This run uses the ASAP7 PDK with modified .lib files. The gates' delay, capacitance and power values were changed, so the results differ from those of the original ASAP7. The other PDK files (.lef, .gds, wire RC) are unchanged.

==> src/rtl/mfcc_pkg.sv <==
// Shared state/error encodings and default sizing for the MFCC frame sequencer.
package mfcc_pkg;

  localparam int DEF_NUM_CEPS   = 12;
  localparam int DEF_CEPS_WIDTH = 16;

  typedef enum logic [3:0] {
    IDLE,
    WAIT_FRAME,
    START,
    WAIT_HAM,
    WAIT_FFT,
    WAIT_MEL,
    WAIT_DCT,
    DRAIN,
    ERROR
  } state_t;

  typedef enum logic [1:0] {
    ERR_NONE    = 2'b00,
    ERR_TIMEOUT = 2'b01,
    ERR_SEQ     = 2'b10,
    ERR_MISSING = 2'b11
  } err_t;

endpackage

==> src/rtl/mfcc_watchdog.sv <==
// Saturating cycle watchdog: flags expiry on the LIMIT-th counted cycle since the last clear.
module mfcc_watchdog
  import mfcc_pkg::*;
#(
  parameter int LIMIT = 65536
) (
  input  logic clk,
  input  logic rst,
  input  logic clear_i,
  input  logic count_i,
  output logic expired_o
);

  localparam int CNT_W = (LIMIT > 1) ? $clog2(LIMIT) : 1;
  localparam logic [CNT_W-1:0] LAST = CNT_W'(LIMIT - 1);

  logic [CNT_W-1:0] cnt_q, cnt_d;

  always_comb begin
    cnt_d = cnt_q;
    if (clear_i) begin
      cnt_d = '0;
    end else if (count_i && (cnt_q != LAST)) begin
      cnt_d = cnt_q + CNT_W'(1);
    end
  end

  always_ff @(posedge clk or posedge rst) begin
    if (rst) begin
      cnt_q <= '0;
    end else begin
      cnt_q <= cnt_d;
    end
  end

  // Expiry is combinational so the owner can leave on exactly the LIMIT-th cycle.
  assign expired_o = count_i && (cnt_q == LAST);

endmodule

==> src/rtl/mfcc_frame_sequencer.sv <==
// One-frame-in-flight controller for the MFCC chain: starts frames, tracks stage
// done strobes in order, captures the cepstral coefficients and drains them over valid/ready.
module mfcc_frame_sequencer
  import mfcc_pkg::*;
#(
  parameter int NUM_CEPS        = DEF_NUM_CEPS,
  parameter int CEPS_WIDTH      = DEF_CEPS_WIDTH,
  parameter int TIMEOUT_CYCLES  = 65536,
  parameter int FRAME_CNT_WIDTH = 16,
  localparam int IDX_W          = (NUM_CEPS > 1) ? $clog2(NUM_CEPS) : 1
) (
  input  logic                       clk,
  input  logic                       rst,
  input  logic                       enable_i,
  input  logic                       frame_ready_i,
  output logic                       start_frame_o,
  input  logic                       hamming_done_i,
  input  logic                       fft_done_i,
  input  logic                       mel_done_i,
  input  logic                       dct_done_i,
  input  logic                       dct_valid_i,
  input  logic [IDX_W-1:0]           ceps_ptr_i,
  input  logic [CEPS_WIDTH-1:0]      ceps_i,
  output logic                       out_valid_o,
  input  logic                       out_ready_i,
  output logic [CEPS_WIDTH-1:0]      out_data_o,
  output logic [IDX_W-1:0]           out_idx_o,
  output logic                       out_last_o,
  output logic [FRAME_CNT_WIDTH-1:0] frame_count_o,
  output logic                       busy_o,
  output logic                       error_o,
  output logic [1:0]                 error_code_o
);

  state_t                     state_q, state_d;
  err_t                       errCode_q, errCode_d;
  logic [IDX_W-1:0]           outIdx_q, outIdx_d;
  logic [FRAME_CNT_WIDTH-1:0] frameCount_q, frameCount_d;
  logic [NUM_CEPS-1:0]        mask_q, mask_d;
  logic [NUM_CEPS-1:0]        capBit;
  logic [CEPS_WIDTH-1:0]      ceps_q [NUM_CEPS];

  logic capWrite;
  logic handshake;
  logic lastBeat;
  logic wdClear;
  logic wdCount;
  logic wdExpired;

  assign capWrite  = (state_q == WAIT_DCT) && dct_valid_i && (32'(ceps_ptr_i) < NUM_CEPS);
  assign handshake = out_valid_o && out_ready_i;
  assign lastBeat  = (outIdx_q == IDX_W'(NUM_CEPS - 1));

  // Only stage waits and stalled drain beats are watched; WAIT_FRAME may idle forever.
  assign wdCount = ((state_q == WAIT_HAM) || (state_q == WAIT_FFT) ||
                    (state_q == WAIT_MEL) || (state_q == WAIT_DCT)) ||
                   ((state_q == DRAIN) && !out_ready_i);
  assign wdClear = (state_d != state_q);

  mfcc_watchdog #(
    .LIMIT(TIMEOUT_CYCLES)
  ) u_watchdog (
    .clk      (clk),
    .rst      (rst),
    .clear_i  (wdClear),
    .count_i  (wdCount),
    .expired_o(wdExpired)
  );

  always_comb begin
    capBit = '0;
    for (int i = 0; i < NUM_CEPS; i++) begin
      if (capWrite && (32'(ceps_ptr_i) == i)) capBit[i] = 1'b1;
    end
  end

  // A foreign done strobe outranks the own one, and both outrank the watchdog.
  always_comb begin
    state_d      = state_q;
    errCode_d    = errCode_q;
    mask_d       = mask_q | capBit;
    frameCount_d = frameCount_q;
    case (state_q)
      IDLE: begin
        if (enable_i) state_d = WAIT_FRAME;
      end
      WAIT_FRAME: begin
        if (!enable_i) state_d = IDLE;
        else if (frame_ready_i) state_d = START;
      end
      START: begin
        mask_d  = '0;
        state_d = WAIT_HAM;
      end
      WAIT_HAM: begin
        if (fft_done_i || mel_done_i || dct_done_i) begin
          state_d = ERROR; errCode_d = ERR_SEQ;
        end else if (hamming_done_i) begin
          state_d = WAIT_FFT;
        end else if (wdExpired) begin
          state_d = ERROR; errCode_d = ERR_TIMEOUT;
        end
      end
      WAIT_FFT: begin
        if (hamming_done_i || mel_done_i || dct_done_i) begin
          state_d = ERROR; errCode_d = ERR_SEQ;
        end else if (fft_done_i) begin
          state_d = WAIT_MEL;
        end else if (wdExpired) begin
          state_d = ERROR; errCode_d = ERR_TIMEOUT;
        end
      end
      WAIT_MEL: begin
        if (hamming_done_i || fft_done_i || dct_done_i) begin
          state_d = ERROR; errCode_d = ERR_SEQ;
        end else if (mel_done_i) begin
          state_d = WAIT_DCT;
        end else if (wdExpired) begin
          state_d = ERROR; errCode_d = ERR_TIMEOUT;
        end
      end
      WAIT_DCT: begin
        if (hamming_done_i || fft_done_i || mel_done_i) begin
          state_d = ERROR; errCode_d = ERR_SEQ;
        end else if (dct_done_i) begin
          if (&(mask_q | capBit)) begin
            state_d = DRAIN;
          end else begin
            state_d = ERROR; errCode_d = ERR_MISSING;
          end
        end else if (wdExpired) begin
          state_d = ERROR; errCode_d = ERR_TIMEOUT;
        end
      end
      DRAIN: begin
        if (handshake && lastBeat) begin
          frameCount_d = frameCount_q + FRAME_CNT_WIDTH'(1);
          state_d      = enable_i ? WAIT_FRAME : IDLE;
        end else if (wdExpired) begin
          state_d = ERROR; errCode_d = ERR_TIMEOUT;
        end
      end
      ERROR: begin
        if (!enable_i) begin
          state_d   = IDLE;
          errCode_d = ERR_NONE;
        end
      end
      default: begin
        state_d = IDLE;
      end
    endcase
  end

  // The index only lives inside DRAIN, so it is zero whenever DRAIN is left.
  always_comb begin
    outIdx_d = '0;
    if (state_d == DRAIN) outIdx_d = handshake ? (outIdx_q + IDX_W'(1)) : outIdx_q;
  end

  always_ff @(posedge clk or posedge rst) begin
    if (rst) begin
      state_q      <= IDLE;
      errCode_q    <= ERR_NONE;
      outIdx_q     <= '0;
      frameCount_q <= '0;
      mask_q       <= '0;
    end else begin
      state_q      <= state_d;
      errCode_q    <= errCode_d;
      outIdx_q     <= outIdx_d;
      frameCount_q <= frameCount_d;
      mask_q       <= mask_d;
    end
  end

  always_ff @(posedge clk) begin
    if (capWrite) ceps_q[ceps_ptr_i] <= ceps_i;
  end

  assign start_frame_o = (state_q == START);
  assign out_valid_o   = (state_q == DRAIN);
  assign out_data_o    = out_valid_o ? ceps_q[outIdx_q] : '0;
  assign out_idx_o     = outIdx_q;
  assign out_last_o    = out_valid_o && lastBeat;
  assign frame_count_o = frameCount_q;
  assign busy_o        = (state_q != IDLE) && (state_q != ERROR);
  assign error_o       = (state_q == ERROR);
  assign error_code_o  = errCode_q;

endmodule

==> config.mk <==
export PLATFORM = asap7
export DESIGN_NAME = mfcc_frame_sequencer
export DESIGN_NICKNAME = d
export VERILOG_FILES = /design/src/rtl/mfcc_pkg.sv /design/src/rtl/mfcc_watchdog.sv /design/src/rtl/mfcc_frame_sequencer.sv
export SDC_FILE = /design/constraint.sdc
export NUM_CORES = 1
export LEC_CHECK = 0
export BC_NLDM_LIB_FILES = /design/modified/asap7sc7p5t_AO_RVT_FF_nldm_211120.lib /design/modified/asap7sc7p5t_INVBUF_RVT_FF_nldm_220122.lib /design/modified/asap7sc7p5t_OA_RVT_FF_nldm_211120.lib /design/modified/asap7sc7p5t_SIMPLE_RVT_FF_nldm_211120.lib /design/modified/asap7sc7p5t_SEQ_RVT_FF_nldm_220123.lib
export BUFFER_PORTS_ARGS = -buffer_cell BUFx2_ASAP7_75t_R
export CORE_UTILIZATION = 45
export CORNER = BC
export CTS_CLUSTER_DIAMETER = 8
export CTS_CLUSTER_SIZE = 8
export DETAILED_ROUTE_END_ITERATION = 16
export PLACE_DENSITY = 0.7
export SLEW_MARGIN = 20
export SYNTH_ARGS = -nofsm -noshare
export SYNTH_HDL_FRONTEND = slang
export SYNTH_HIERARCHICAL = 1
export SYNTH_MINIMUM_KEEP_SIZE = 0
export SYNTH_SLANG_ARGS = --single-unit
==> constraint.sdc <==
# times in ps, capacitances in fF
create_clock -name clk -period 490 [get_ports clk]
set_input_delay 98 -clock clk [delete_from_list [all_inputs] [get_ports clk]]
set_output_delay 98 -clock clk [all_outputs]
set_load 2 [all_outputs]
==> asap7_excerpts/config.mk <==
# From asap7/config.mk (excerpt)
# The design's config.mk overrides what is set with ?=.
export DONT_USE_CELLS          = *x1p*_ASAP7* *xp*_ASAP7*
export DONT_USE_CELLS          += SDF* ICG*
export MIN_ROUTING_LAYER       ?= M2
export MIN_CLK_ROUTING_LAYER   ?= M4
export MAX_ROUTING_LAYER       ?= M7
==> asap7_excerpts/tech.lef <==
# From asap7/lef/asap7_tech_1x_201209.lef (excerpt)
LAYER M1
  TYPE ROUTING ;
  DIRECTION VERTICAL ;
  PITCH 0.036 ;
  WIDTH 0.018 ;
END M1
LAYER M2
  TYPE ROUTING ;
  DIRECTION HORIZONTAL ;
  WIDTH 0.018 ;
  PITCH 0.045 0.036 ;
END M2
LAYER M3
  TYPE ROUTING ;
  DIRECTION VERTICAL ;
  PITCH 0.036 ;
  WIDTH 0.018 ;
END M3
LAYER M4
  TYPE ROUTING ;
  DIRECTION HORIZONTAL ;
  PITCH 0.048 ;
  WIDTH 0.024 ;
END M4
LAYER M5
  TYPE ROUTING ;
  DIRECTION VERTICAL ;
  PITCH 0.048 ;
  WIDTH 0.024 ;
END M5
LAYER M6
  TYPE ROUTING ;
  DIRECTION HORIZONTAL ;
  PITCH 0.064 ;
  WIDTH 0.032 ;
END M6
LAYER M7
  TYPE ROUTING ;
  DIRECTION VERTICAL ;
  PITCH 0.064 ;
  WIDTH 0.032 ;
  TYPE ROUTING ;
  DIRECTION VERTICAL ;
END M7
# From asap7/lef/asap7sc7p5t_28_R_1x_220121a.lef (excerpt)
SITE asap7sc7p5t
  CLASS CORE ;
  SIZE 0.054 BY 0.270 ;
END asap7sc7p5t
==> asap7_excerpts/setRC.tcl <==
# From asap7/setRC.tcl (excerpt)
# kohm/um and fF/um, for estimates until the routed wires are extracted.
set_layer_rc -layer M2 -resistance 4.62311E-02 -capacitance 1.84542E-01
set_layer_rc -layer M3 -resistance 3.63251E-02 -capacitance 1.53955E-01
set_layer_rc -layer M4 -resistance 2.03083E-02 -capacitance 1.89434E-01
set_layer_rc -layer M5 -resistance 1.93005E-02 -capacitance 1.71593E-01
set_layer_rc -layer M6 -resistance 1.18619E-02 -capacitance 1.76146E-01
set_layer_rc -layer M7 -resistance 1.25311E-02 -capacitance 1.47030E-01
set_wire_rc -signal -resistance 3.23151E-02 -capacitance 1.73323E-01
set_wire_rc -clock -resistance 5.13971E-02 -capacitance 1.44549E-01
==> asap7_excerpts/modified/cells.lib <==
/* Modified .lib (not the original ASAP7 values) */
/* Excerpt of the modified library that the flow read. It holds, for a selection of cell families,
   the type with the most instances after synthesis (run 1). Some cells of the worst setup path
   after layout (run 1) are included. Delay tables are given for some arcs of that path, cut to the
   rows and columns near its slews and loads. Further tables are examples, with their first few
   index points only. All files have the units and conditions of the first. Other cells, attributes
   and tables are omitted. */
/* /design/modified/asap7sc7p5t_AO_RVT_FF_nldm_211120.lib (modified) */
library (asap7sc7p5t_AO_RVT_FF_nldm_211120) {
  delay_model : table_lookup;
  capacitive_load_unit (1,ff);
  leakage_power_unit : "1pW";
  time_unit : "1ps";
  voltage_unit : "1V";
  input_threshold_pct_fall : 50;
  input_threshold_pct_rise : 50;
  nom_voltage : 0.77;
  output_threshold_pct_fall : 50;
  output_threshold_pct_rise : 50;
  slew_lower_threshold_pct_fall : 10;
  slew_lower_threshold_pct_rise : 10;
  slew_upper_threshold_pct_fall : 90;
  slew_upper_threshold_pct_rise : 90;
  lu_table_template (delay_template_7x7_x1) {
    variable_1 : input_net_transition;
    variable_2 : total_output_net_capacitance;
  }
  cell (AO21x1_ASAP7_75t_R) {
    area : 0.08748;
    leakage_power () {
      value : 71.3531;
    }
    pin (Y) {
      direction : output;
      function : "(A1 * A2) + (B)";
      timing () {
        related_pin : "A1";
        timing_sense : positive_unate;
        timing_type : combinational;
        cell_fall (delay_template_7x7_x1) {
          index_1 ("5, 10");
          index_2 ("0.72, 1.44");
          values ( \
            "13.972, 16.1123", \
            "15.4346, 17.5737" \
          );
        }
      }
    }
    pin (A1) {
      direction : input;
      capacitance : 0.725409;
      rise_capacitance : 0.725409;
      fall_capacitance : 0.715568;
    }
    pin (A2) {
      direction : input;
      capacitance : 0.741982;
      rise_capacitance : 0.741982;
      fall_capacitance : 0.741781;
    }
    pin (B) {
      direction : input;
      capacitance : 0.742322;
      rise_capacitance : 0.733377;
      fall_capacitance : 0.742322;
    }
  }
}
/* /design/modified/asap7sc7p5t_INVBUF_RVT_FF_nldm_220122.lib (modified) */
library (asap7sc7p5t_INVBUF_RVT_FF_nldm_211120) {
  lu_table_template (delay_template_7x7_x1) {
    variable_1 : input_net_transition;
    variable_2 : total_output_net_capacitance;
  }
  cell (BUFx2_ASAP7_75t_R) {
    area : 0.0729;
    leakage_power () {
      value : 44.3591;
    }
    pin (Y) {
      direction : output;
      function : "A";
    }
    pin (A) {
      direction : input;
      capacitance : 0.582812;
      rise_capacitance : 0.582812;
      fall_capacitance : 0.582473;
    }
  }
  cell (BUFx6f_ASAP7_75t_R) {
    area : 0.1458;
    pin (Y) {
      direction : output;
      function : "A";
      timing () {
        related_pin : "A";
        timing_sense : positive_unate;
        timing_type : combinational;
        cell_fall (delay_template_7x7_x1) {
          index_1 ("80, 160");
          index_2 ("46.08, 92.16");
          values ( \
            "46.4456, 64.7215", \
            "55.8543, 74.0139" \
          );
        }
      }
    }
    pin (A) {
      direction : input;
      capacitance : 1.34649;
      rise_capacitance : 1.34649;
      fall_capacitance : 1.34292;
    }
  }
  cell (INVx1_ASAP7_75t_R) {
    area : 0.04374;
    leakage_power () {
      value : 16.6343;
    }
    pin (Y) {
      direction : output;
      function : "!A";
      timing () {
        related_pin : "A";
        timing_sense : negative_unate;
        timing_type : combinational;
        cell_rise (delay_template_7x7_x1) {
          index_1 ("5, 10");
          index_2 ("0.72, 1.44");
          values ( \
            "5.0451, 6.96343", \
            "6.48081, 8.59696" \
          );
        }
      }
    }
    pin (A) {
      direction : input;
      capacitance : 0.676879;
      rise_capacitance : 0.676841;
      fall_capacitance : 0.676879;
    }
  }
}
/* /design/modified/asap7sc7p5t_OA_RVT_FF_nldm_211120.lib (modified) */
library (asap7sc7p5t_OA_RVT_FF_nldm_211120) {
  lu_table_template (delay_template_7x7_x1) {
    variable_1 : input_net_transition;
    variable_2 : total_output_net_capacitance;
  }
  power_lut_template (power_template_7x7_x1) {
    variable_1 : input_transition_time;
    variable_2 : total_output_net_capacitance;
  }
  cell (OA211x2_ASAP7_75t_R) {
    area : 0.11664;
    pin (Y) {
      direction : output;
      function : "(A1 * B * C) + (A2 * B * C)";
      timing () {
        related_pin : "A2";
        timing_sense : positive_unate;
        timing_type : combinational;
        cell_fall (delay_template_7x7_x1) {
          index_1 ("40, 80, 160, 320");
          index_2 ("1.44, 2.88, 5.76");
          values ( \
            "23.546, 25.5634, 28.8668", \
            "29.6903, 31.8314, 35.2994", \
            "38.5763, 40.9151, 44.6082", \
            "51.6898, 54.2781, 58.3183" \
          );
        }
      }
    }
    pin (A1) {
      direction : input;
      capacitance : 0.589871;
      rise_capacitance : 0.584937;
      fall_capacitance : 0.589871;
    }
    pin (A2) {
      direction : input;
      capacitance : 0.621757;
      rise_capacitance : 0.621373;
      fall_capacitance : 0.621757;
    }
    pin (B) {
      direction : input;
      capacitance : 0.476349;
      rise_capacitance : 0.476349;
      fall_capacitance : 0.469017;
    }
    pin (C) {
      direction : input;
      capacitance : 0.487514;
      rise_capacitance : 0.487514;
      fall_capacitance : 0.478665;
    }
  }
  cell (OA21x2_ASAP7_75t_R) {
    area : 0.10206;
    leakage_power () {
      value : 58.0126;
    }
    pin (Y) {
      direction : output;
      function : "(A1 * B) + (A2 * B)";
      internal_power () {
        related_pin : "B";
        when : "(!A1 * A2)";
        rise_power (power_template_7x7_x1) {
          index_1 ("5, 10");
          index_2 ("1.44, 2.88, 5.76");
          values ( \
            "0.274164, 0.286852, 0.30099", \
            "0.266714, 0.27856, 0.29345" \
          );
        }
      }
    }
    pin (A1) {
      direction : input;
      capacitance : 0.674009;
      rise_capacitance : 0.665031;
      fall_capacitance : 0.674009;
    }
    pin (A2) {
      direction : input;
      capacitance : 0.706854;
      rise_capacitance : 0.706854;
      fall_capacitance : 0.706779;
    }
    pin (B) {
      direction : input;
      capacitance : 0.69359;
      rise_capacitance : 0.69359;
      fall_capacitance : 0.685885;
    }
  }
}
/* /design/modified/asap7sc7p5t_SIMPLE_RVT_FF_nldm_211120.lib (modified) */
library (asap7sc7p5t_SIMPLE_RVT_FF_nldm_250407) {
  lu_table_template (delay_template_7x7) {
    variable_1 : input_net_transition;
    variable_2 : total_output_net_capacitance;
  }
  power_lut_template (power_template_7x7) {
    variable_1 : input_transition_time;
    variable_2 : total_output_net_capacitance;
  }
  cell (AND3x1_ASAP7_75t_R) {
    area : 0.08748;
    cell_leakage_power : 34.8204;
    leakage_power () {
      value : 34.8204;
    }
    pin (Y) {
      direction : output;
      function : "(A * B * C)";
      timing () {
        related_pin : "B";
        timing_sense : positive_unate;
        timing_type : combinational;
        cell_fall (delay_template_7x7) {
          index_1 ("5, 10");
          index_2 ("0.72, 1.44, 2.88");
          values ( \
            "6.29033, 7.40585, 9.43846", \
            "7.24693, 8.36505, 10.4021" \
          );
        }
      }
    }
    pin (A) {
      direction : input;
      capacitance : 0.659855;
      rise_capacitance : 0.658946;
      fall_capacitance : 0.659855;
    }
    pin (B) {
      direction : input;
      capacitance : 0.618571;
      rise_capacitance : 0.618571;
      fall_capacitance : 0.607289;
    }
    pin (C) {
      direction : input;
      capacitance : 0.651871;
      rise_capacitance : 0.651871;
      fall_capacitance : 0.639813;
    }
  }
  cell (NAND2x1_ASAP7_75t_R) {
    area : 0.08748;
    cell_leakage_power : 51.8462;
    leakage_power () {
      value : 51.8462;
    }
    pin (Y) {
      direction : output;
      function : "(!A) + (!B)";
      timing () {
        related_pin : "A";
        timing_sense : negative_unate;
        timing_type : combinational;
        cell_rise (delay_template_7x7) {
          index_1 ("5, 10");
          index_2 ("0.72, 1.44");
          values ( \
            "5.81621, 7.3179", \
            "7.04549, 8.55615" \
          );
        }
      }
      internal_power () {
        related_pin : "B";
        rise_power (power_template_7x7) {
          index_1 ("5, 10");
          index_2 ("0.72, 1.44");
          values ( \
            "0.31079, 0.339794", \
            "0.283459, 0.308623" \
          );
        }
      }
    }
    pin (A) {
      direction : input;
      capacitance : 1.3703;
      rise_capacitance : 1.3703;
      fall_capacitance : 1.32754;
    }
    pin (B) {
      direction : input;
      capacitance : 1.3723;
      rise_capacitance : 1.37025;
      fall_capacitance : 1.3723;
    }
  }
  cell (NOR2x1_ASAP7_75t_R) {
    area : 0.08748;
    cell_leakage_power : 38.5332;
    leakage_power () {
      value : 38.5332;
    }
    pin (Y) {
      direction : output;
      function : "(!A * !B)";
      timing () {
        related_pin : "A";
        timing_sense : negative_unate;
        timing_type : combinational;
        cell_rise (delay_template_7x7) {
          index_1 ("5, 10");
          index_2 ("0.72, 1.44, 2.88");
          values ( \
            "4.32459, 5.52863, 7.88357", \
            "5.10138, 6.34385, 8.71057" \
          );
        }
      }
    }
    pin (A) {
      direction : input;
      capacitance : 1.04586;
      rise_capacitance : 1.01064;
      fall_capacitance : 1.04586;
    }
    pin (B) {
      direction : input;
      capacitance : 1.06002;
      rise_capacitance : 1.06002;
      fall_capacitance : 1.05814;
    }
  }
  cell (OR3x1_ASAP7_75t_R) {
    area : 0.08748;
    cell_leakage_power : 46.5963;
    leakage_power () {
      value : 46.5963;
    }
    pin (Y) {
      direction : output;
      function : "(A) + (B) + (C)";
      timing () {
        related_pin : "C";
        timing_sense : positive_unate;
        timing_type : combinational;
        cell_fall (delay_template_7x7) {
          index_1 ("5, 10, 20");
          index_2 ("0.72, 1.44, 2.88");
          values ( \
            "14.8111, 16.7364, 19.9309", \
            "15.4744, 17.3989, 20.5926", \
            "16.7514, 18.6671, 21.8623" \
          );
        }
      }
    }
    pin (A) {
      direction : input;
      capacitance : 0.817119;
      rise_capacitance : 0.817119;
      fall_capacitance : 0.815584;
    }
    pin (B) {
      direction : input;
      capacitance : 0.766484;
      rise_capacitance : 0.751825;
      fall_capacitance : 0.766484;
    }
    pin (C) {
      direction : input;
      capacitance : 0.807835;
      rise_capacitance : 0.791454;
      fall_capacitance : 0.807835;
    }
  }
  cell (TIEHIx1_ASAP7_75t_R) {
    area : 0.04374;
    cell_leakage_power : 0.726471;
    leakage_power () {
      value : 0.726471;
    }
    pin (H) {
      direction : output;
      function : "1";
    }
  }
  cell (XNOR2x2_ASAP7_75t_R) {
    area : 0.16038;
    cell_leakage_power : 118.861;
    leakage_power () {
      value : 118.861;
    }
    pin (Y) {
      direction : output;
      function : "(A * B) + (!A * !B)";
      timing () {
        related_pin : "A";
        timing_sense : non_unate;
        timing_type : combinational;
        cell_rise (delay_template_7x7) {
          index_1 ("5, 10");
          index_2 ("1.44, 2.88, 5.76");
          values ( \
            "19.6985, 21.8526, 25.7198", \
            "20.7962, 22.9553, 26.8187" \
          );
        }
      }
    }
    pin (A) {
      direction : input;
      capacitance : 1.13635;
      rise_capacitance : 1.12962;
      fall_capacitance : 1.13635;
    }
    pin (B) {
      direction : input;
      capacitance : 1.06506;
      rise_capacitance : 1.06506;
      fall_capacitance : 0.964128;
    }
  }
}
/* /design/modified/asap7sc7p5t_SEQ_RVT_FF_nldm_220123.lib (modified) */
library (asap7sc7p5t_SEQ_RVT_FF_nldm_220123) {
  lu_table_template (delay_template_7x7) {
    variable_1 : input_net_transition;
    variable_2 : total_output_net_capacitance;
  }
  power_lut_template (passive_power_template_7x1) {
    variable_1 : input_transition_time;
  }
  cell (DFFASRHQNx1_ASAP7_75t_R) {
    area : 0.37908;
    pin (QN) {
      direction : output;
      function : "IQN";
      timing () {
        related_pin : "CLK";
        timing_sense : non_unate;
        timing_type : rising_edge;
        cell_fall (delay_template_7x7) {
          index_1 ("10, 20");
          index_2 ("23.04, 46.08");
          values ( \
            "68.7949, 105.226", \
            "70.6969, 107.105" \
          );
        }
      }
    }
    pin (CLK) {
      direction : input;
      capacitance : 0.56353;
      rise_capacitance : 0.56353;
      fall_capacitance : 0.563313;
    }
    pin (D) {
      direction : input;
      capacitance : 0.69824;
      rise_capacitance : 0.69824;
      fall_capacitance : 0.694972;
    }
    pin (RESETN) {
      direction : input;
      capacitance : 0.899258;
      rise_capacitance : 0.899258;
      fall_capacitance : 0.896339;
    }
    pin (SETN) {
      direction : input;
      capacitance : 1.3042;
      rise_capacitance : 1.30156;
      fall_capacitance : 1.3042;
    }
    ff (IQN,IQNN) {
      clear : "!SETN";
      clocked_on : "CLK";
      next_state : "!D";
      preset : "!RESETN";
    }
  }
  cell (DFFHQNx1_ASAP7_75t_R) {
    area : 0.2916;
    leakage_power () {
      value : 120.558;
    }
    pin (QN) {
      direction : output;
      function : "IQN";
    }
    pin (CLK) {
      direction : input;
      capacitance : 0.584651;
      rise_capacitance : 0.579543;
      fall_capacitance : 0.584651;
      internal_power () {
        when : "(!D * !QN)";
        fall_power (passive_power_template_7x1) {
          index_1 ("5, 10");
          values ( \
            "0.919722, 0.912298" \
          );
        }
      }
    }
    pin (D) {
      direction : input;
      capacitance : 0.695912;
      rise_capacitance : 0.695912;
      fall_capacitance : 0.693567;
    }
    ff (IQN,IQNN) {
      clocked_on : "CLK";
      next_state : "!D";
    }
  }
}
(results with the modified .lib)
# --- The excerpt's cells in the synthesized netlist (run 1) ---
synth_cell_usage:
  columns: ["lib_cell", "n", "total_area_um2"]
  rows:
  - ["NAND2x1", 234, 20.470]
  - ["DFFHQNx1", 192, 55.987]
  - ["INVx1", 144, 6.299]
  - ["OA21x2", 133, 13.574]
  - ["BUFx2", 105, 7.654]
  - ["OA211x2", 104, 12.131]
  - ["AO21x1", 89, 7.786]
  - ["OR3x1", 80, 6.998]
  - ["NOR2x1", 76, 6.648]
  - ["DFFASRHQNx1", 54, 20.470]
  - ["AND3x1", 33, 2.887]
  - ["XNOR2x2", 19, 3.047]
  - ["BUFx6f", 5, 0.729]
  - ["TIEHIx1", 2, 0.087]
  - ["other types (29)", 134, 15.819]
  - ["all cells", 1404, 180.588]

# --- Cell delays on the worst setup path of the routed design (run 1) ---
# With extracted wires. A load is pins plus wire; the timer also models wire resistance, so a delay can differ from the table's value at that load.
layout_launch:
  path_kind: "reg-to-output"
  launch_clk_at_ps: 69.4
layout_arcs:
  columns: ["lib_cell", "arc", "edges", "input_wire_delay_ps", "input_slew_ps", "load_cap_fF", "cell_delay_ps"]
  rows:
  - ["DFFASRHQNx1", "CLK->QN", "rise->fall", 0.0, 11.0, 26.62, 69.9]
  - ["BUFx6f", "A->Y", "fall->fall", 8.5, 106.2, 55.26, 38.3]
  - ["OA211x2", "A2->Y", "fall->fall", 35.9, 120.9, 0.91, 33.4]
  - ["OR3x1", "C->Y", "fall->fall", 0.1, 8.7, 0.96, 15.9]
  - ["AO21x1", "A1->Y", "fall->fall", 0.1, 7.9, 0.64, 14.6]
  - ["AND3x1", "B->Y", "fall->fall", 0.0, 8.9, 0.69, 7.0]
  - ["BUFx2", "A->Y", "fall->fall", 0.1, 3.7, 2.23, 14.1]
layout_path_end:
  t_arrival_ps: 307.4
  required_ps: 392.0
  setup_slack_ps: 84.6

(results with the modified .lib)
==> run summary, run 1 <==
Post-DP HPWL -> 2170 um
count of different cell masters after synthesis -> 43
Critical Path RT -> 392 ps
starting density of the core -> 45.9%
Comb pwr share -> 11.7%
post-layout util -> 48.7%
Gate Count Post-Synth -> 1,404
DIE HEIGHT -> 22.0 um
Crit Path Max Fanout -> 49
Highest Clock Rate -> 2470 MHz
Avg Vias per Cell -> 7.49
largest net degree at the start of global routing -> 63
M4 wire length -> 302 um
most frequent cells in the layout -> 234 x NAND2x1, 192 x DFFHQNx1, 144 x INVx1
critical path, cell by cell -> BUFx6f > OA211x2 > OR3x1 > AO21x1 > AND3x1 > BUFx2
Congestion Overflow GR -> 0
DRC viols -> 0
footprint of the multi-input gates -> 88.9 um^2
first-pass GRT wire length -> 5590 um
synth warn -> 33
Final TNS setup -> 0 ps
antenna-violating nets left -> 0
async set-reset flop share out of synthesis -> 22.0%
clock network power share -> 38.5%
# nets final -> 1,496
Synth top area share -> 31.0%
# hold bufs at CTS -> 0
final hold viol count -> 0
Final Slew Violations -> 0
Final Cycle Share -> 82.7%
CTS Buf Count -> 36
Die W -> 22.0 um
largest family of logic cells by synthesized area -> simple AND/OR/NAND/NOR gates
CP max stage delay -> 70 ps
# Post-CTS Setup Buffers -> 0
crit end category -> output port
Placeable Area -> 394 um^2
TritonCTS clock tree -> built
DR WL M3 -> 1720 um
H-tree levels -> 2
Die Area -> 485 um^2
share of layout cells above drive strength 1 -> 31.0%
Switching Share -> 22.7%
initial DRC count -> 277
slowest CP cell -> DFFASRHQNx1
xor-xnor portion of the synthesized cell area -> 1.87%
gr usage total -> 8.94%
status -> finished clean
Worst setup SP type -> flop
cell taking the most area after synthesis -> DFFHQNx1
# port buffers -> 72
total number of vias -> 12,145
synth top area cells -> DFFHQNx1 31%, NAND2x1 11%, DFFASRHQNx1 11%
Rows -> 73
# diodes -> 0
synth-to-layout area growth -> 6.29%
Internal Power -> 1.47 mW
# IOs -> 73
pwr/cell area -> 9900 nW/um^2
syn_area_per_cell -> 0.129 um^2
RSZ-0062 raised after global routing -> false
Final Total Pwr -> 1.90 mW
DRT M2 WL -> 1460 um
sequential fraction of the synthesis area -> 42.3%
compound-gate portion of the synthesized area -> 21.6%
first drt pass iteration count -> 4
vias in the first global route -> 10,706
P_sw -> 0.432 mW
clock sinks -> 246
Final Skew -> 4.64 ps
adder-cell share of the synthesized area -> 0%
commonest non-fill, non-tap cell in the layout -> NAND2x1
Mapped Area -> 181 um^2
Slew @ Worst Pin -> 224 ps
simple-gate area share of the yosys netlist -> 25.8%
GP Congestion -> 0.587
fin crit period -> 405 ps
sequential power share -> 49.7%
Top FF cell, synth -> DFFHQNx1
max-cap violations -> 0
Worst IR Drop VDD -> 3.29 mV
Final setup viols -> 0
CP arrival -> 307 ps
post_cts resized -> 0
WL/cell -> 2.22 um
Clock transition at path regs -> 12 ps
Reg area -> 76.5 um^2
Crit Path Class -> flop to output port
Clock Latency Late Sink -> 71 ps
Leakage -> 83.5 nW
Min-Delay Path Class -> flop to flop
Longest Clk Path Bufs -> 3
wirelength, routed -> 3610 um
Filler cells -> 1,941
CTS root buffer -> BUFx4
register bit total from synthesis -> 246
slew margin rel. -> 29.9%
[worst max-delay path, delay by kind of cell, from the launching register on]
family                 cells  cell delay, ps
AO/OA/AOI/OAI              2              48
buffers and inverters      2              52
flip-flops                 1              70
AND/OR/NAND/NOR            2              23
[path summary, 6_finish.rpt]
check                      cells past startpoint  slack, ps                              from                          endpoint
max in group asynchronous                      3        395                               rst     frame_count_o[10]$_DFFE_PP0P_
max                                            6         85          out_idx_o[1]$_DFFE_PP0P_                    out_data_o[11]
min reg2reg                                    1         30  u_watchdog/cnt_q[15]$_DFFE_PP0P_  u_watchdog/cnt_q[15]$_DFFE_PP0P_
min in group asynchronous                      2         59                               rst  u_watchdog/cnt_q[15]$_DFFE_PP0P_
max reg2reg                                   16        105              state_q[0]$_DFF_PP0_   u_watchdog/cnt_q[6]$_DFFE_PP0P_
min                                            1         30  u_watchdog/cnt_q[15]$_DFFE_PP0P_  u_watchdog/cnt_q[15]$_DFFE_PP0P_
[cell usage after synthesis, types with 13 or more instances]
master	n
INVx1	144
OR4x1	13
AO21x1	89
DFFASRHQNx1	54
DFFHQNx1	192
OR2x2	15
BUFx2	105
OA21x2	133
AND3x1	33
AND2x2	30
XNOR2x2	19
NAND2x1	234
NOR2x1	76
OA211x2	104
OR3x1	80
[layer usage]
layer  global-route usage (%)  part of all wire, %  vias to the layer above
M4                       2.06                  8.4                      118
M1                          -                    -                     4716
M7                          0                    0                        -
M5                       2.48                  3.6                        0
M3                       17.8                   48                      620
M2                       21.3                   40                     6691
M6                          0                    0                        0
[layout make-up]
class | count | area share (%)
Clock buffer | 48 | 3.65
Inverter | 146 | 3.36
Multi-Input combinational cell | 897 | 46.3
Sequential cell | 246 | 39.8
Tap cell | 146 | 2.22
Tie cell | 54 | 1.23
Timing Repair Buffer | 85 | 3.39
[power groups by stage]
| stage | Clock (mW) | Combinational [mW] | Sequential [mW] |
|---|---|---|---|
| after detailed placement | 0 | 0.222 | 0.971 |
| after CTS | 0.740 | 0.223 | 0.945 |
| final | 0.733 | 0.223 | 0.945 |
| after floorplan | 0 | 0.213 | 0.957 |
| after global routing | 0.765 | 0.231 | 0.946 |
| after global placement | 0 | 0.221 | 0.971 |
[sequential cells by signal, indices dropped and copies added (netlist names)]
register / flops
frame_count_o: 16
u_watchdog/cnt_q: 16
error_code_o: 2
state_q: 4
ceps_q: 192
out_idx_o: 4
mask_q: 12
[cell families (layout without fill, tap and decap cells)]
family,count (synthesis),after routing
other,2,54
XOR/XNOR,21,21
AO/OA/AOI/OAI,363,363
buffers and inverters,259,279
flip-flops,246,246
AND/OR/NAND/NOR,513,513
[metrics by stage]
step,setup WS [ps],hold WS [ps],cell area [um^2],cells
final,84.6,29.6,192,1622
after CTS,91.5,29.8,192,1622
after floorplan,92.4,28.1,183,1456
after global placement,64.7,29.0,185,1574
after global routing,74.8,30.9,192,1622
after detailed placement,58.1,29.6,185,1574
(Power assumes the default switching activity.)
==> inputs of run 2 (changes only) <==
Clock period 490 ps to 400 ps, I/O delays scaled along.
(results with the modified .lib)
==> run 2 against run 1 <==
Against the previous run:
- sequential power rose by 23%
- global-route usage barely moved
- non-clock buffer count rose by 9
- total power rose by 23%
- setup slack got worse by 66 ps
- final area rose by 0.58%
- via count rose by 0.31%
- combinational power rose by 28%
- count of clock-buffer cells in the layout fell by 1
- die area did not move
- largest power group unchanged
- highest routed layer unchanged
==> run summary, run 2 (same netlist as run 1, synthesis figures left out) <==
status -> finished clean
antenna-violating nets left -> 0
initial DRC count -> 215
max-cap violations -> 0
Filler cells -> 1,926
# hold bufs at CTS -> 0
Min Hold Slack -> 29.8 ps
Avg Vias per Cell -> 7.47
RSZ-0062 raised after global routing -> false
Worst setup SP type -> flop
Longest Clk Path Bufs -> 3
CP arrival -> 302 ps
Crit Path Max Fanout -> 80
# Post-CTS Setup Buffers -> 0
DRC viols -> 0
Final Non-Filler Cells -> 1,632
largest net degree at the start of global routing -> 81
Cells after DPL -> 1,583
slew margin rel. -> 32.0%
commonest non-fill, non-tap cell in the layout -> NAND2x1
Die W -> 22.0 um
# IOs -> 73
Critical Path RT -> 320 ps
first-pass GRT wire length -> 5580 um
Largest Register -> ceps_q
fin crit period -> 382 ps
# diodes -> 0
# port buffers -> 72
WL/cell -> 2.21 um
vias in the first global route -> 10,741
GP Congestion -> 0.593
Leakage -> 84.5 nW
Worst IR Drop VDD -> 3.34 mV
post-route design area -> 193 um^2
CTS Buf Count -> 37
CTS root buffer -> BUFx4
Clock transition at path regs -> 11 ps
Final Cycle Share -> 95.4%
Slew @ Worst Pin -> 217 ps
Placeable Area -> 394 um^2
total number of vias -> 12,183
clock sinks -> 246
Clock Latency Late Sink -> 69 ps
Die Area -> 485 um^2
max reg flops -> 192
Post-DP HPWL -> 2270 um
footprint of the multi-input gates -> 88.9 um^2
first drt pass iteration count -> 4
most frequent cells in the layout -> 234 x NAND2x1, 192 x DFFHQNx1, 143 x INVx1
DIE HEIGHT -> 22.0 um
final hold viol count -> 0
Final Slew Violations -> 0
Crit Path Class -> flop to output port
synth-to-layout area growth -> 6.90%
Rows -> 73
pwr/cell area -> 12,200 nW/um^2
gr usage total -> 8.90%
Final Skew -> 4.37 ps
crit end category -> output port
Area after DPL -> 186 um^2
TritonCTS clock tree -> built
Final TNS setup -> 0 ps
Congestion Overflow GR -> 0
starting density of the core -> 45.9%
# nets final -> 1,506
Highest Clock Rate -> 2620 MHz
Min-Delay Path Class -> flop to flop
setup slack after layout -> 18.4 ps
wirelength, routed -> 3610 um
Final setup viols -> 0
Place WS -> 12.8 ps
H-tree levels -> 2
share of layout cells above drive strength 1 -> 31.6%
Reg area -> 76.5 um^2
[run 2: worst paths after layout]
check	startpoint	endpoint	slack, ps	cells past startpoint
min in group asynchronous	rst	mask_q[0]$_DFF_PP0_	41	3
hold / removal	u_watchdog/cnt_q[15]$_DFFE_PP0P_	u_watchdog/cnt_q[15]$_DFFE_PP0P_	30	1
setup reg to reg	state_q[0]$_DFF_PP0_	u_watchdog/cnt_q[2]$_DFFE_PP0P_	23	12
hold reg to reg	u_watchdog/cnt_q[15]$_DFFE_PP0P_	u_watchdog/cnt_q[15]$_DFFE_PP0P_	30	1
max in group asynchronous	rst	frame_count_o[15]$_DFFE_PP0P_	316	3
setup / recovery	out_idx_o[1]$_DFFE_PP0P_	out_data_o[10]	18	6
[run 2: report_power, final]
| part | internal, mW | switching (mW) | total (mW) |
|---|---|---|---|
| registers | 1.12 | 0.0351 | 1.16 |
| clock network | 0.547 | 0.356 | 0.902 |
| logic | 0.134 | 0.152 | 0.285 |
[run 2: worst max-delay path: stages (launching register included)]
cell         delay (ps)
DFFASRHQNx1          42
BUFx6f               29
OA211x2              42
OR3x1                16
AO21x1               17
AND3x1                8
BUFx2                14
[run 2: area by class of cell]
class | count | share of cell area, %
Clock inverter | 2 | 0.0982
Sequential cell | 246 | 39.6
Multi-Input combinational cell | 897 | 46.1
Timing Repair Buffer | 94 | 3.90
Tap cell | 146 | 2.21
Clock buffer | 47 | 3.56
Tie cell | 54 | 1.22
Inverter | 146 | 3.35
[run 2: stage by stage]
stage	power, mW	utilization [%]
2_1_floorplan	1.43	-
3_3_place_gp	1.47	47.2
3_5_place_dp	1.47	47.2
4_1_cts	2.35	49.0
5_1_grt	2.40	49.0
6_report	2.35	49.0
[run 2: metal layers]
| metal | up-vias | global-route usage, % | wire length, um |
|---|---|---|---|
| M1 | 4736 | - | - |
| M2 | 6711 | 20.5 | 1390 |
| M3 | 608 | 18.4 | 1780 |
| M4 | 128 | 2.25 | 329 |
| M5 | 0 | 2.15 | 110 |
| M6 | 0 | 0 | 0 |
| M7 | - | 0 | 0 |
[run 2: timing repair]
| item | in CTS | in global routing |
|---|---|---|
| resized for setup | 0 | 1 |
| endpoints found under the hold margin | 0 | 0 |
| setup endpoints to repair | 0 | 10 |
==> inputs of run 3 (changes only) <==
Settings changed: ABC_AREA from default to 1.
(results with the modified .lib)
==> run 3 against run 2 <==
Against the previous run:
- clock skew is 0.79 ps higher
- cell count grew 5.3%
- critical path type unchanged
- core utilization is 0.38 points lower
- synthesized cell count increased by 5.1%
- combinational power rose by 110%
- first-iteration DRC count down 12%
- sequential cell count stayed put
- worst hold slack lost 0.33 ps
- critical endpoint is now out_data_o[2]
==> run summary, run 3 <==
commonest cells in the netlist -> 316 x AO21x1, 261 x NOR2x1, 192 x DFFHQNx1, 113 x INVx1, 85 x BUFx2
RSZ-0062 raised after global routing -> false
critical path, cell by cell -> INVx2 > BUFx3 > AO21x1 > AO21x1 > NAND2x1 > OA21x2 > OA21x2 > BUFx2
CTS Buf Count -> 36
share of layout cells above drive strength 1 -> 22.1%
Top FF cell, synth -> DFFHQNx1
Placeable Area -> 411 um^2
Final Cycle Share -> 93.7%
status -> finished clean
wirelength, routed -> 3700 um
DIE HEIGHT -> 22.4 um
Worst R2R Start -> state_q[1]$_DFF_PP0_
Leakage -> 92.9 nW
DRC viols -> 0
# port buffers -> 72
CTS root buffer -> BUFx4
Clock transition at path regs -> 11 ps
Final Slew Violations -> 0
Final TNS setup -> 0 ps
gr usage total -> 8.91%
Crit Path Max Fanout -> 30
Worst IR Drop VDD -> 5.61 mV
Gate Count Post-Synth -> 1,476
# hold bufs at CTS -> 0
sequential fraction of the synthesis area -> 41.0%
Die Area -> 500 um^2
commonest non-fill, non-tap cell in the layout -> AO21x1
clock sinks -> 246
first drt pass iteration count -> 4
max reg flops -> 192
Die W -> 22.4 um
Rows -> 75
pwr/cell area -> 13,700 nW/um^2
Critical Path RT -> 320 ps
crit end category -> output port
synth top area cells -> DFFHQNx1 30%, AO21x1 15%, NOR2x1 12%
initial DRC count -> 190
synth warn -> 33
# diodes -> 0
GP Congestion -> 0.575
Highest Clock Rate -> 2670 MHz
Mapped Area -> 187 um^2
Final Skew -> 5.16 ps
Max Used Layer -> M5
HP Start -> frame_count_o[7]$_DFFE_PP0P_
vias in the first global route -> 11,511
WL/cell -> 2.15 um
CP arrival -> 295 ps
DRT M2 WL -> 1510 um
count of different cell masters after synthesis -> 37
Min Hold Slack -> 29.5 ps
slew margin rel. -> 49.3%
Crit Path Class -> flop to output port
Post-DP HPWL -> 2400 um
async set-reset flop share out of synthesis -> 22.0%
slowest CP cell -> BUFx3
total number of vias -> 12,386
# nets final -> 1,587
syn_area_per_cell -> 0.126 um^2
antenna-violating nets left -> 0
Synth top area share -> 30.0%
Slew @ Worst Pin -> 162 ps
Min-Delay Path Class -> flop to flop
Crit path max-delay family -> buffers and inverters
Avg Vias per Cell -> 7.21
max-cap violations -> 0
DR WL M3 -> 1800 um
CP max stage delay -> 44 ps
Setup crit start -> out_idx_o[1]$_DFFE_PP0P_
TritonCTS clock tree -> built
register bit total from synthesis -> 246
Worst setup SP type -> flop
final hold viol count -> 0
Largest Register -> ceps_q
largest net degree at the start of global routing -> 65
post_cts resized -> 0
# IOs -> 73
# Post-CTS Setup Buffers -> 0
Final Total Pwr -> 2.74 mW
synth-to-layout area growth -> 7.21%
cell taking the most area after synthesis -> DFFHQNx1
most frequent cells in the layout -> 316 x AO21x1, 261 x NOR2x1, 192 x DFFHQNx1
most frequent cell after synthesis -> AO21x1
H-tree levels -> 2
starting density of the core -> 45.4%
Clock Latency Late Sink -> 74 ps
Final setup viols -> 0
worst path bufs/invs -> 3
Longest Clk Path Bufs -> 3
first-pass GRT wire length -> 5850 um
Congestion Overflow GR -> 0
M4 wire length -> 288 um
fin crit period -> 375 ps
==> run 3: changes by cell type in the layout (fill, tap and decap cells not counted), sizes merged, moves of 40 or more <==
cell | before | now
OA21 | 133 | 74
AND2 | 30 | 70
OA211 | 104 | 0
NOR2 | 76 | 284
OR3 | 81 | 0
AO21 | 90 | 316
NAND2 | 235 | 76
==> run 3: per-layer routing <==
| layer | global-route usage (%) | up-vias |
|---|---|---|
| M1 | - | 4901 |
| M2 | 20.6 | 6824 |
| M3 | 18.4 | 554 |
| M4 | 2.32 | 107 |
| M5 | 2.07 | 0 |
| M6 | 0 | 0 |
| M7 | 0 | - |
==> run 3: path summary, 6_finish.rpt <==
path | end | slack, ps | cells after the start
worst max-delay path | out_data_o[2] | 25 | 8
worst min-delay path | frame_count_o[7]$_DFFE_PP0P_ | 30 | 1
worst max register to register | u_watchdog/cnt_q[9]$_DFFE_PP0P_ | 95 | 21
worst min register to register | frame_count_o[7]$_DFFE_PP0P_ | 30 | 1
max in group asynchronous | state_q[3]$_DFF_PP0_ | 318 | 3
min in group asynchronous | state_q[2]$_DFF_PP0_ | 40 | 3
==> run 3: through the flow <==
stage	utilization, %	setup WS [ps]	cells	cell area, um^2
global placement	46.7	94.7	1669	192
floorplan	-	110	1528	189
global route	48.6	13.4	1718	200
detailed placement	46.7	91.1	1669	192
finish	48.6	25.3	1718	200
CTS	48.6	25.6	1718	200
==> run 3: layout make-up <==
cell class                      instances  area [um^2]
Tie cell                               54         2.36
Fill cell                            2140          211
Tap cell                              150         4.37
Sequential cell                       246         76.5
Clock buffer                           47         7.19
Inverter                              123         5.66
Clock inverter                          2        0.700
Timing Repair Buffer                   95         7.26
Multi-Input combinational cell       1001         96.0
==> run 3: worst reg2reg max path, stage delays in order, from the launching register on <==
cell and delay (ps):
DFFASRHQNx1 46, NOR2x1 17, INVx1 10, AO21x1 16
INVx1 9, OA21x2 14, AND3x1 20, INVx1 14
AND3x1 9, INVx1 9, AND2x2 11, OAI21x1 8
NOR2x2 7, AND2x2 9, NOR2x1 5, NOR2x1 6
NAND2x1 16, INVx2 38, OAI21x1 14, NOR2x1 6
NOR2x1 7, NOR2x2 5
==> run 3: power by group <==
group | internal, mW | switching, mW
clock | 0.585 | 0.366
combinational | 0.264 | 0.320
sequential | 1.16 | 0.0509
==> run 3: cell families after synthesis <==
| family | Yosys count | synth area share (%) |
|---|---|---|
| compound gates | 457 | 23.6 |
| flops | 246 | 41.0 |
| simple gates | 528 | 26.5 |
| buf+inv | 227 | 7.51 |
| xor+xnor | 16 | 1.38 |
| other cells | 2 | 0.0469 |
